==> config.mk <==
export PLATFORM = asap7
export DESIGN_NAME = tsc_multicycle_cpu
export DESIGN_NICKNAME = d
export VERILOG_FILES = /design/src/rtl/tsc_pkg.sv /design/src/rtl/tsc_alu.sv /design/src/rtl/tsc_multicycle_cpu.sv
export SDC_FILE = /design/constraint.sdc
export NUM_CORES = 1
export LEC_CHECK = 0
export ABC_AREA = 1
export BUFFER_PORTS_ARGS = -buffer_cell BUFx2_ASAP7_75t_R
export CAP_MARGIN = 10
export CORE_MARGIN = 2
export CORE_UTILIZATION = 51
export CORNER = TC
export CTS_CLUSTER_SIZE = 30
export DETAILED_ROUTE_END_ITERATION = 10
export GPL_TIMING_DRIVEN = 0
export PLACE_DENSITY = 0.71
export SLEW_MARGIN = 0
export SYNTH_ARGS = -nofsm -noshare
export SYNTH_HDL_FRONTEND = slang
export SYNTH_SLANG_ARGS = --single-unit
==> constraint.sdc <==
# times in ps, capacitances in fF
create_clock -name clk -period 856 [get_ports clk]
set_input_delay 0 -clock clk [delete_from_list [all_inputs] [get_ports clk]]
set_output_delay 0 -clock clk [all_outputs]
set_load 3 [all_outputs]
==> src/rtl/tsc_pkg.sv <==
// Shared TSC definitions: ISA encodings, FSM states and word size.
package tsc_pkg;

  localparam int WORD_SIZE = 16;

  localparam logic [3:0] OP_BNE   = 4'd0;
  localparam logic [3:0] OP_BEQ   = 4'd1;
  localparam logic [3:0] OP_BGZ   = 4'd2;
  localparam logic [3:0] OP_BLZ   = 4'd3;
  localparam logic [3:0] OP_ADI   = 4'd4;
  localparam logic [3:0] OP_ORI   = 4'd5;
  localparam logic [3:0] OP_LHI   = 4'd6;
  localparam logic [3:0] OP_JMP   = 4'd9;
  localparam logic [3:0] OP_JAL   = 4'd10;
  localparam logic [3:0] OP_RTYPE = 4'd15;

  localparam logic [5:0] FN_ADD = 6'd0;
  localparam logic [5:0] FN_SUB = 6'd1;
  localparam logic [5:0] FN_AND = 6'd2;
  localparam logic [5:0] FN_ORR = 6'd3;
  localparam logic [5:0] FN_NOT = 6'd4;
  localparam logic [5:0] FN_TCP = 6'd5;
  localparam logic [5:0] FN_SHL = 6'd6;
  localparam logic [5:0] FN_SHR = 6'd7;
  localparam logic [5:0] FN_JPR = 6'd25;
  localparam logic [5:0] FN_JRL = 6'd26;
  localparam logic [5:0] FN_WWD = 6'd28;
  localparam logic [5:0] FN_HLT = 6'd29;

  typedef enum logic [1:0] {FETCH, EXEC, HALT} state_t;

  function automatic logic [WORD_SIZE-1:0] sext8(input logic [7:0] v);
    return {{8{v[7]}}, v};
  endfunction

endpackage

==> src/rtl/tsc_alu.sv <==
// Combinational TSC ALU: data result for ALU/immediate ops plus the branch flag.
module tsc_alu
  import tsc_pkg::*;
(
  input  logic [3:0]           i_op,
  input  logic [5:0]           i_func,
  input  logic [WORD_SIZE-1:0] i_a,
  input  logic [WORD_SIZE-1:0] i_b,
  output logic [WORD_SIZE-1:0] o_result,
  output logic                 o_branch
);

  // NOTE: every output gets a default before the case so no path can infer a latch.
  always_comb begin
    o_result = '0;
    o_branch = 1'b0;
    case (i_op)
      OP_RTYPE: begin
        case (i_func)
          FN_ADD:  o_result = i_a + i_b;
          FN_SUB:  o_result = i_a - i_b;
          FN_AND:  o_result = i_a & i_b;
          FN_ORR:  o_result = i_a | i_b;
          FN_NOT:  o_result = ~i_a;
          FN_TCP:  o_result = ~i_a + 16'd1;
          FN_SHL:  o_result = {i_a[WORD_SIZE-2:0], 1'b0};
          FN_SHR:  o_result = {i_a[WORD_SIZE-1], i_a[WORD_SIZE-1:1]};
          default: o_result = '0;
        endcase
      end
      // b already carries the extended immediate for I-type ops
      OP_ADI:  o_result = i_a + i_b;
      OP_ORI:  o_result = i_a | i_b;
      OP_LHI:  o_result = i_b;
      OP_BNE:  o_branch = (i_a != i_b);
      OP_BEQ:  o_branch = (i_a == i_b);
      OP_BGZ:  o_branch = !i_a[WORD_SIZE-1] && (i_a != '0);
      OP_BLZ:  o_branch = i_a[WORD_SIZE-1];
      default: o_result = '0;
    endcase
  end

endmodule

==> src/rtl/tsc_multicycle_cpu.sv <==
// Multi-cycle TSC core with a FETCH/EXEC/HALT FSM and external fetch handshake.
// Optional retired-instruction counter port num_inst under `TSC_INST_COUNT_EN.
module tsc_multicycle_cpu
  import tsc_pkg::*;
#(
  parameter int                 PC_SIZE  = 16,
  parameter logic [PC_SIZE-1:0] RESET_PC = '0
) (
  input  logic                 clk,
  input  logic                 reset_cpu_n,
  input  logic                 cpu_enable,
  output logic                 i_req,
  output logic [PC_SIZE-1:0]   i_addr,
  input  logic [WORD_SIZE-1:0] i_data,
  input  logic                 i_valid,
  input  logic                 wwd_enable,
  input  logic [1:0]           register_selection,
  output logic [WORD_SIZE-1:0] output_port,
  output logic [7:0]           PC_below8bit,
  output logic                 halted
`ifdef TSC_INST_COUNT_EN
  ,
  output logic [15:0]          num_inst
`endif
);

  state_t               r_state, w_state_nxt;
  logic [PC_SIZE-1:0]   r_pc;
  logic [WORD_SIZE-1:0] r_ir, r_wwd;
  logic [WORD_SIZE-1:0] r_regs [4];

  logic [3:0]           w_op;
  logic [5:0]           w_func;
  logic [7:0]           w_imm;
  logic [WORD_SIZE-1:0] w_rs, w_rt, w_imm_sext, w_alu_b, w_alu_y, w_link, w_wd;
  logic [PC_SIZE-1:0]   w_pc_inc, w_pc_br, w_pc_jmp, w_pc_nxt;
  logic [1:0]           w_wa;
  logic                 w_branch, w_fetch, w_commit, w_we, w_wwd_we, w_is_hlt;

  assign w_op       = r_ir[15:12];
  assign w_func     = r_ir[5:0];
  assign w_imm      = r_ir[7:0];
  assign w_rs       = r_regs[r_ir[11:10]];
  assign w_rt       = r_regs[r_ir[9:8]];
  assign w_imm_sext = sext8(w_imm);
  assign w_pc_inc   = r_pc + 1'b1;
  assign w_pc_br    = w_pc_inc + w_imm_sext[PC_SIZE-1:0];
  assign w_link     = WORD_SIZE'(w_pc_inc);

  generate
    if (PC_SIZE > 12) begin : g_jmp_wide
      assign w_pc_jmp = {r_pc[PC_SIZE-1:12], r_ir[11:0]};
    end else begin : g_jmp_narrow
      assign w_pc_jmp = r_ir[PC_SIZE-1:0];
    end
  endgenerate

  always_comb begin
    w_alu_b = w_rt;
    case (w_op)
      OP_ADI:  w_alu_b = w_imm_sext;
      OP_ORI:  w_alu_b = {8'h00, w_imm};
      OP_LHI:  w_alu_b = {w_imm, 8'h00};
      default: w_alu_b = w_rt;
    endcase
  end

  tsc_alu u_alu (
    .i_op     (w_op),
    .i_func   (w_func),
    .i_a      (w_rs),
    .i_b      (w_alu_b),
    .o_result (w_alu_y),
    .o_branch (w_branch)
  );

  // Writeback and next-pc selection for the instruction held in ir.
  always_comb begin
    w_pc_nxt = w_pc_inc;
    w_we     = 1'b0;
    w_wa     = r_ir[7:6];
    w_wd     = w_alu_y;
    w_wwd_we = 1'b0;
    w_is_hlt = 1'b0;
    case (w_op)
      OP_RTYPE: begin
        case (w_func)
          FN_ADD, FN_SUB, FN_AND, FN_ORR,
          FN_NOT, FN_TCP, FN_SHL, FN_SHR: w_we = 1'b1;
          FN_WWD: w_wwd_we = 1'b1;
          FN_JPR: w_pc_nxt = w_rs[PC_SIZE-1:0];
          FN_JRL: begin
            w_pc_nxt = w_rs[PC_SIZE-1:0];
            w_we     = 1'b1;
            w_wa     = 2'd2;
            w_wd     = w_link;
          end
          FN_HLT: begin
            w_pc_nxt = r_pc;
            w_is_hlt = 1'b1;
          end
          default: ;
        endcase
      end
      OP_ADI, OP_ORI, OP_LHI: begin
        w_we = 1'b1;
        w_wa = r_ir[9:8];
      end
      OP_BNE, OP_BEQ, OP_BGZ, OP_BLZ: if (w_branch) w_pc_nxt = w_pc_br;
      OP_JMP: w_pc_nxt = w_pc_jmp;
      OP_JAL: begin
        w_pc_nxt = w_pc_jmp;
        w_we     = 1'b1;
        w_wa     = 2'd2;
        w_wd     = w_link;
      end
      default: ;
    endcase
  end

  // Reset gates i_req so a request drops the instant reset asserts.
  always_comb begin
    w_state_nxt = r_state;
    i_req       = 1'b0;
    halted      = 1'b0;
    case (r_state)
      FETCH: begin
        i_req = cpu_enable & reset_cpu_n;
        if (cpu_enable && i_valid) w_state_nxt = EXEC;
      end
      EXEC:    if (cpu_enable) w_state_nxt = w_is_hlt ? HALT : FETCH;
      HALT:    halted = 1'b1;
      default: w_state_nxt = FETCH;
    endcase
  end

  assign w_fetch  = i_req & i_valid;
  assign w_commit = (r_state == EXEC) && cpu_enable;

  // NOTE: non-blocking assignments so every flop samples the pre-edge values.
  always_ff @(posedge clk or negedge reset_cpu_n) begin
    if (!reset_cpu_n) begin
      r_state <= FETCH;
      r_pc    <= RESET_PC;
      r_ir    <= '0;
      r_wwd   <= '0;
      // NOTE: the register file is four flops with visible reset values, so it is reset; a RAM would not be.
      for (int i = 0; i < 4; i++) r_regs[i] <= '0;
    end else begin
      r_state <= w_state_nxt;
      if (w_fetch) r_ir <= i_data;
      if (w_commit) begin
        r_pc <= w_pc_nxt;
        if (w_we)     r_regs[w_wa] <= w_wd;
        if (w_wwd_we) r_wwd        <= w_rs;
      end
    end
  end

`ifdef TSC_INST_COUNT_EN
  always_ff @(posedge clk or negedge reset_cpu_n) begin
    if (!reset_cpu_n)  num_inst <= '0;
    else if (w_commit) num_inst <= num_inst + 16'd1;
  end
`endif

  assign i_addr       = r_pc;
  assign PC_below8bit = r_pc[7:0];
  assign output_port  = wwd_enable ? r_wwd : r_regs[register_selection];

endmodule
==> Word level (Yosys, flattened, before mapping) <==
Cells that the tools add are included.
{ "totals": {"reg_bits": 114, "output_inout_bits": 42, "wordCells": 113} }
{ "classes": {"bitwise_logic": 11, "muxes": 36, "eq_ne": 27, "add_sub_neg": 5, "n_lt_le_gt_ge": 5, "reduce_logical": 20} }
{ "op_table": {"columns": ["op", "count"], "rows": [
  ["$mux 16", 10],
  ["$pmux 16 s8", 1],
  ["$bmux 16 s2", 3],
  ["$pmux 16 s3", 2],
  ["$bwmux 64", 1],
  ["$pmux 16 s2", 2],
  ["$pmux 16 s4", 1],
  ["$add 16x1->16 const B", 2],
  ["$add 16x16->16", 2],
  ["$demux 16 s2", 1],
  ["$eq 6x3->1 const B", 4],
  ["$eq 6x5->1 const B", 4],
  ["$and 16x16->16", 1],
  ["$eq 16x16->1", 1],
  ["$ne 16x16->1", 1],
  ["$not 16->16", 1],
  ["$or 16x16->16", 1],
  ["$reduce_bool 16->1", 1],
  ["$sub 16x16->16", 1],
  ["$eq 4x3->1 const B", 3],
  ["$eq 4x4->1 const B", 3],
  ["$eq 6x2->1 const B", 2],
  ["$ge 3x3->1 const B", 4],
  ["$not 2->3", 4],
  ["other kinds (25)", 48]
]} }

==> Longest topological paths before layout <==
Gate-level depths: netlist of the first run.
{ "depth": {"depth_word": 11, "mapped_depth": 21, "depth_no_buf": 19} }

==> By module <==
A second synthesis of the first run with hierarchy kept.
{ "hier_totals": {"hier_cells": 1855, "area_unflattened_um2": 206.744} }
{ "modules_own_cells": {"columns": ["module", "seq_area_each_um2", "area_each_um2", "n_inst", "cells_each"], "rows": [
  ["tsc_multicycle_cpu", 43.215, 141.718, 1, 1195],
  ["tsc_alu", 0.000, 65.027, 1, 660]
]} }

==> Worst setup path after synthesis of the first run <==
OpenSTA, ideal clock, no wires.
{ "synth_timing": {"path_type": "register to register", "startpoint": "register r_ir[15]", "endpoint": "register r_regs[27] (netlist name)", "required_time_ps": 830.5, "setup_time_ps": 25.5, "path_buffers": 0, "stages_incl_launch_ff": 18, "setup_slack_ps": 348.3, "arrival_ps": 482.2, "cell_sequence": "DFFASRHQNx1 > INVx3 > NOR2x2 > NAND2x2 > NOR2x1 > OAI21x1 > OAI21x1 > FAx1 > INVx1 > NAND2x1 > OAI21x1 > AOI21x1 > OAI21x1 > XOR2x2 > AOI21x1 > NAND2x1 > AOI21x1 > AOI21x1"} }
{ "synth_between": {"elab_chain_len": 9, "word_cells_on_any_way": 26, "classes_between": "2 x add/sub; 2 x order compare; 5 x eq/ne; 10 x mux; 3 x bitwise; 4 x reduce/logical"} }
{ "synth_rtl": {"columns": ["item", "line_no", "text"], "rows": [
  ["from (decl)", "tsc_multicycle_cpu.sv:29", "logic [WORD_SIZE-1:0] r_ir, r_wwd;"],
  ["from (signal assigned)", "tsc_multicycle_cpu.sv:151", "if (w_fetch) r_ir <= i_data;"],
  ["parallel branches: the longest is 9 deep, another holds $sub 16x16->16", null, null],
  ["to (signal, indexed assignment)", "tsc_multicycle_cpu.sv:154", "if (w_we) r_regs[w_wa] <= w_wd;"],
  ["to (decl)", "tsc_multicycle_cpu.sv:30", "logic [WORD_SIZE-1:0] r_regs [4];"]
]} }
Several ways; the timed one is not identified.
A chain may end at the register's enable or synchronous reset.

==> Final worst setup path of the first run <==
{ "layout_timing": {"startpoint": "register r_ir[8]", "endpoint": "register r_regs[11] (netlist name)"} }
{ "layout_between": {"elab_chain_len": 11, "word_cells_on_any_way": 21, "classes_between": "2 x add/sub; 2 x order compare; 12 x mux; 4 x bitwise; 1 x reduce/logical"} }
{ "layout_rtl": {"columns": ["item", "line_no", "text"], "rows": [
  ["$not 2->3 (implied by the code)", "tsc_multicycle_cpu.sv:44", "assign w_rt = r_regs[r_ir[9:8]];"],
  ["$bmux 16 s2", "tsc_multicycle_cpu.sv:44", null],
  ["$mux 16 (implied by the code) (2 in a row)", "tsc_multicycle_cpu.sv:44", null],
  ["$pmux 16 s3", "tsc_multicycle_cpu.sv:60", "case (w_op)"],
  ["$sub 16x16->16 (tied with other cells)", "tsc_alu.sv:21", "FN_SUB: o_result = i_a - i_b;"],
  ["$pmux 16 s8", "tsc_alu.sv:19", "case (i_func)"],
  ["$pmux 16 s4", "tsc_alu.sv:17", "case (i_op)"],
  ["$mux 16", "tsc_multicycle_cpu.sv:87", "case (w_func)"],
  ["$pmux 16 s2", "tsc_multicycle_cpu.sv:85", "case (w_op)"],
  ["$bwmux 64 *", "tsc_multicycle_cpu.sv:154", null]
]} }
Mark *: on every way between the ends. The rest lies on a longest branch, timed or not. The select of a mux whose other input is x is not followed.

==> out/metrics.csv, run 1 <==
metric,value,unit
CP arrival,673,ps
Setup-failing EPs final,0,
Mean Syn Cell Area,0.115,um^2
Die Y,24.0,um
site row count,73,
IO Count,65,
Cell variety after synth,43,
critical-path cell with the highest stage delay,DFFASRHQNx1,
min cycle time layout,608,ps
Crit path top cell by count,OAI21x1,
kind of end point of the critical path,register,
share of cells above drive strength 1,0.263,
drt initial violations,321,
"Hold Vio Cnt, Final",0,
CP Launch Type,register,
final antenna-violating net count,0,
WS Path Type,reg2reg,
max cap viols,0,
WP data required,921,ps
DRT M2 WL,2.05,mm
RSZ-0062 raised after global routing,false,
number of fill cells,2189,
drt drc,0,
Fmax,1.64,GHz
WL per Instance,2.89,um
total gr overflow,0,
Reg area,43.2,um^2
htree depth,4,
Mapped Cells,1773,
root buffer cell,BUFx4,
vias in the first global route,15300,
area of the core,393,um^2
FF-to-FF setup slack,248,ps
Post-Layout Cell Count,2201,
CTS Buffer Depth,2,
hold slack,7.89,ps
Area Overhead vs Synth,12.3,%
CTS sink cnt,114,
clock-pin slew on the worst setup and hold paths,15,ps
"top cells by area, synth","DFFASRHQNx1 (21%), NOR2x1 (13%), AOI21x1 (9.7%)",
Post-layout nets,2071,
max-slew violation count,0,
Vias,17700,
worst vdd ir,0.907,mV
Power Density,1370,mW/mm^2
drt total wl,6.37,mm
Final Cycle Share,0.710,
outcome,completed,
DRT Pass-1 Iters,4,
type of the worst min-delay path,in2reg,
slew margin rel.,0.548,
critical-path maximum fanout,10,
dominant synthesized flop cell,DFFASRHQNx1,
async set-reset flop share out of synthesis,1.00,
post-layout util,0.584,
mapped cell area,204,um^2
DP HPWL,4.95,mm
Tot GR Track Use,0.129,
first-pass GRT wire length,9.17,mm
Worst-Margin Slew,145,ps
largest net degree at the start of global routing,45,
YS warnings,1,
RD Place Congestion,0.673,
Diodes inserted,0,
I/O Buffers,62,
routed wl M3,3.03,mm
Die Area,577,um^2
CTS resizes,0,
total CTS buffers,17,
CTS tree,built,
Lkg Pwr,233,nW
setup TNS,0,ps
"Clk Latency, worst-skew pair",90,ps
"Largest stage delay, worst path",57,ps
sequential cell area fraction in the yosys report,0.212,
multi-input logic area,143,um^2
DR WL M4,1.07,mm
dominant cell type by area after synthesis,DFFASRHQNx1,
post-synth top area share,0.212,
clock skew,7.66,ps
Die Wd,24.0,um
vias per cell,8.06,
"Critical Path, Cell by Cell",BUFx3 > INVx1 > BUFx3 > BUFx4f > NOR2x1 > OAI21x1 > NOR2x1 > OAI21x1 > OAI21x1 > FAx1 > INVx1 > NAND2x1 > OAI21x1 > AOI21x1 > OAI21x1 > XOR2x2 > AOI21x1 > NAND2x1 > AOI21x1 > AOI21x1,
Cells after DPL,2096,
Seq cells post-synth,114,
Initial Util,0.520,
cell type report:
cell class              instances  share of cell area
flip-flops and latches        114               0.188
inverters                     219              0.0434
clock inverters                10             0.00394
plain buffers                  90              0.0361
repair buffers                138              0.0471
tie cells                     114              0.0217
well taps                     146              0.0186
clock buffers                  21              0.0180
multi-input cells            1349               0.623
kinds of logic (layout without fill, tap and decap cells):
| group | after synthesis | count (layout) | share of synthesized area |
|---|---|---|---|
| simple gates | 648 | 648 | 0.301 |
| xor+xnor | 65 | 65 | 0.0510 |
| other cells | 1 | 114 | 0.000214 |
| compound gates | 627 | 627 | 0.339 |
| buf+inv | 309 | 478 | 0.0893 |
| fa+ha+maj | 9 | 9 | 0.00756 |
| flops | 114 | 114 | 0.212 |
report_power, final:
part           internal, mW  switching (mW)  total (mW)
logic                0.0119          0.0179      0.0300
clock network         0.105          0.0759       0.181
registers             0.103               0       0.103
cells in the final DEF (no fill, tap or decap), types with 6 or more instances in the layout:
cell type	count
INVx1	204
AO21x1	152
AO221x1	16
NAND2x2	15
NOR2x1	293
NAND3x1	15
AND2x2	66
XOR2x2	62
BUFx12f	6
AOI211x1	8
OA21x2	87
BUFx10	18
OAI21x1	150
NAND2x1	160
BUFx2	203
NOR3x1	11
BUFx3	10
NOR2x2	16
INVx2	12
AO22x1	6
AND3x1	45
OA211x2	7
OR3x1	14
TIEHIx1	114
INVx5	6
AOI21x1	170
AO32x1	9
AOI22x1	14
DFFASRHQNx1	114
worst paths after layout:
check	end	depth (start not counted)	startpoint
min reg2reg	i_addr[11]	1	i_addr[11]
min	r_ir[10]	6	i_data[10]
max	r_regs[11]	20	r_ir[8]
max reg2reg	r_regs[11]	20	r_ir[8]
min in group asynchronous	r_regs[4]	6	reset_cpu_n
max in group asynchronous	r_ir[7]	8	reset_cpu_n
per-stage QoR:
stage | area, um^2 | setup slack, ps | total power, mW
3_5_place_dp | 219 | 270 | 0.131
6_report | 229 | 248 | 0.314
3_3_place_gp | 218 | 273 | 0.130
4_1_cts | 229 | 266 | 0.313
5_1_grt | 229 | 239 | 0.321
2_1_floorplan | 209 | 348 | 0.121
worst max-delay path: cells and delay by family, from the launching register on:
kind	cells	cell delay, ps
AO/OA/AOI/OAI	9	213
buffers and inverters	5	135
AND/OR/NAND/NOR	4	83
flip-flops	1	57
adder cells (fa/ha/maj)	1	39
XOR/XNOR	1	39
registers in the layout, summed over array words and instances (netlist names):
register and cells:
r_wwd 16, r_state 2, r_ir 16, i_addr 16, r_regs 64
cell usage after synthesis (9+ instances only):
library cell    n
NOR2x2         16
BUFx2          68
NAND2x2        15
OR3x1          14
AND3x1         45
INVx1         204
NOR3x1         11
INVx2          12
XOR2x2         62
AOI21x1       170
BUFx3           9
OA21x2         87
AO32x1          9
AND2x2         66
DFFASRHQNx1   114
NAND2x1       160
AO21x1        152
AOI22x1        14
NAND3x1        15
OAI21x1       150
NOR2x1        293
AO221x1        16
per-layer routing:
metal / GRT usage / part of all wire / up-vias
M1: - / - / 6267
M2: 0.288 / 0.32 / 9661
M3: 0.255 / 0.48 / 1621
M4: 0.0524 / 0.17 / 178
M5: 0.0336 / 0.034 / 5
M6: 0 / 0.00031 / 0
M7: 0 / 0 / -
repair_timing:
item                                   4_1_cts  5_1_grt
hold buffers                                73        1
endpoints found under the hold margin       94        1
setup buffers                                0        0
Note: power is estimated with default switching activity, not from simulation.
==> inputs of run 2 (changes only) <==
==> constraint.sdc (replaced) <==
# times in ps, capacitances in fF
create_clock -name clk -period 610 [get_ports clk]
set_input_delay 0 -clock clk [delete_from_list [all_inputs] [get_ports clk]]
set_output_delay 0 -clock clk [all_outputs]
set_load 3 [all_outputs]
==> out/metrics.csv, run 2 (same netlist as run 1, synthesis figures left out) <==
metric,value,unit
outcome,completed,
post-layout util,0.584,
CTS resizes,0,
"Hold Vio Cnt, Final",0,
Power Density,1920,mW/mm^2
first-pass GRT wire length,9.17,mm
Post-Layout Cell Count,2202,
FF-to-FF setup slack,15,ps
Sw Share,0.299,
M2 Usage GRT,0.288,
Reg2Reg Depth,20,
Lkg Pwr,234,nW
hold path start,i_data[10],
layer with the highest usage,M2,
min cycle time layout,595,ps
Tot GR Track Use,0.129,
drt initial violations,337,
largest net degree at the start of global routing,45,
CP arrival,661,ps
root buffer cell,BUFx4,
drt total wl,6.37,mm
hold path depth,6,
critical-path maximum fanout,10,
max cap viols,0,
Die Area,577,um^2
max-slew violation count,0,
Internal,0.308,mW
Worst-Margin Slew,145,ps
Reg power frac,0.327,
most frequent cells in the layout,"NOR2x1 (293), INVx1 (204), BUFx2 (203), AOI21x1 (170), NAND2x1 (160)",
NetSw,0.132,mW
CTS Buffer Depth,2,
Cells after DPL,2096,
total gr overflow,0,
Post-layout nets,2072,
type of the worst min-delay path,in2reg,
"commonest non-fill, non-tap cell in the layout",NOR2x1,
DRT M2 WL,2.05,mm
WP data required,676,ps
DRT Pass-1 Iters,4,
share of cells above drive strength 1,0.264,
RR Endpoint,r_regs[11],
clock-pin slew on the worst setup and hold paths,15,ps
htree depth,4,
RSZ-0062 raised after global routing,false,
worst vdd ir,1.28,mV
pre-CTS WS,23.9,ps
kind of end point of the critical path,register,
final antenna-violating net count,0,
grt M4 use,0.0524,
WS Path Type,reg2reg,
number of fill cells,2191,
site row count,73,
"Clk Latency, worst-skew pair",90,ps
RD Place Congestion,0.673,
Logic pwr share,0.095,
Die Wd,24.0,um
Largest register FFs,64,
final worst setup slack,14.9,ps
M3 Use GR,0.255,
IO Count,65,
clock skew,7.39,ps
Vias,17800,
Diodes inserted,0,
I/O Buffers,62,
DP HPWL,4.95,mm
R2R Path Start,r_ir[8],
CP Launch Type,register,
Hold Path End,r_ir[10],
CTS tree,built,
slew margin rel.,0.546,
vias per cell,8.07,
drt drc,0,
Fmax,1.68,GHz
Initial Util,0.520,
Final Cycle Share,0.976,
Setup-failing EPs final,0,
CTS sink cnt,114,
Biggest register,r_regs,
setup TNS,0,ps
Area Overhead vs Synth,12.3,%
routed wl M3,3.03,mm
power share of the clock group,0.577,
DR WL M4,1.08,mm
area of the core,393,um^2
WL per Instance,2.89,um
Die Y,24.0,um
vias in the first global route,15300,
total CTS buffers,17,
[run 2: cell type report]
cell class,instances,area [um^2],area share
Clock buffer,21,4.13,0.0180
Clock inverter,10,0.904,0.00394
Timing Repair Buffer,139,10.9,0.0475
Buffer,90,8.28,0.0361
Inverter,219,9.96,0.0434
Sequential cell,114,43.2,0.188
Tie cell,114,4.99,0.0217
Multi-Input combinational cell,1349,143,0.622
Tap cell,146,4.26,0.0186
[run 2: per-stage QoR]
stage	hold slack, ps	power [mW]	cell area [um^2]
floorplan	-21.2	0.170	209
detailed placement	16.2	0.184	219
CTS	1.52	0.439	229
finish	8.89	0.440	229
global route	2.31	0.450	229
global placement	37.6	0.182	218
[run 2: how the worst max path moves through the flow]
stage,startpoint,end,slack (ps),cells after the start
CTS,r_ir[8],r_regs[11],20,20
global route,r_ir[8],r_regs[59],2,20
detailed placement,r_ir[8],r_regs[11],24,20
global placement,r_ir[8],r_regs[11],27,20
finish,r_ir[8],r_regs[11],15,20
floorplan,r_ir[15],r_regs[27],102,17
[run 2: layer usage]
metal | share of wire | vias up
M7 | 0 | -
M6 | 0.00094 | 0
M5 | 0.033 | 8
M4 | 0.17 | 171
M3 | 0.48 | 1651
M2 | 0.32 | 9673
M1 | - | 6269
[run 2: timing repair]
action,4_1_cts,5_1_grt
hold buffers,73,1
endpoints found under the setup margin,0,5
endpoints found under the hold margin,94,1
setup buffers,0,1
[run 2: power by group through the flow]
stage	combinational [mW]	sequential [mW]	clock (mW)
after floorplan	0.0220	0.148	0
after global placement	0.0344	0.148	0
after detailed placement	0.0365	0.148	0
after CTS	0.0409	0.144	0.254
after global routing	0.0438	0.144	0.262
final	0.0420	0.144	0.254
[run 2: worst max-delay path, stage by stage, from the launching register on]
cell	delay [ps]
DFFASRHQNx1	57
BUFx3	28
INVx1	15
BUFx3	37
BUFx4f	37
NOR2x1	19
OAI21x1	24
NOR2x1	23
OAI21x1	27
OAI21x1	26
FAx1	35
INVx1	17
NAND2x1	24
OAI21x1	22
AOI21x1	31
OAI21x1	16
XOR2x2	39
AOI21x1	11
NAND2x1	17
AOI21x1	27
AOI21x1	22
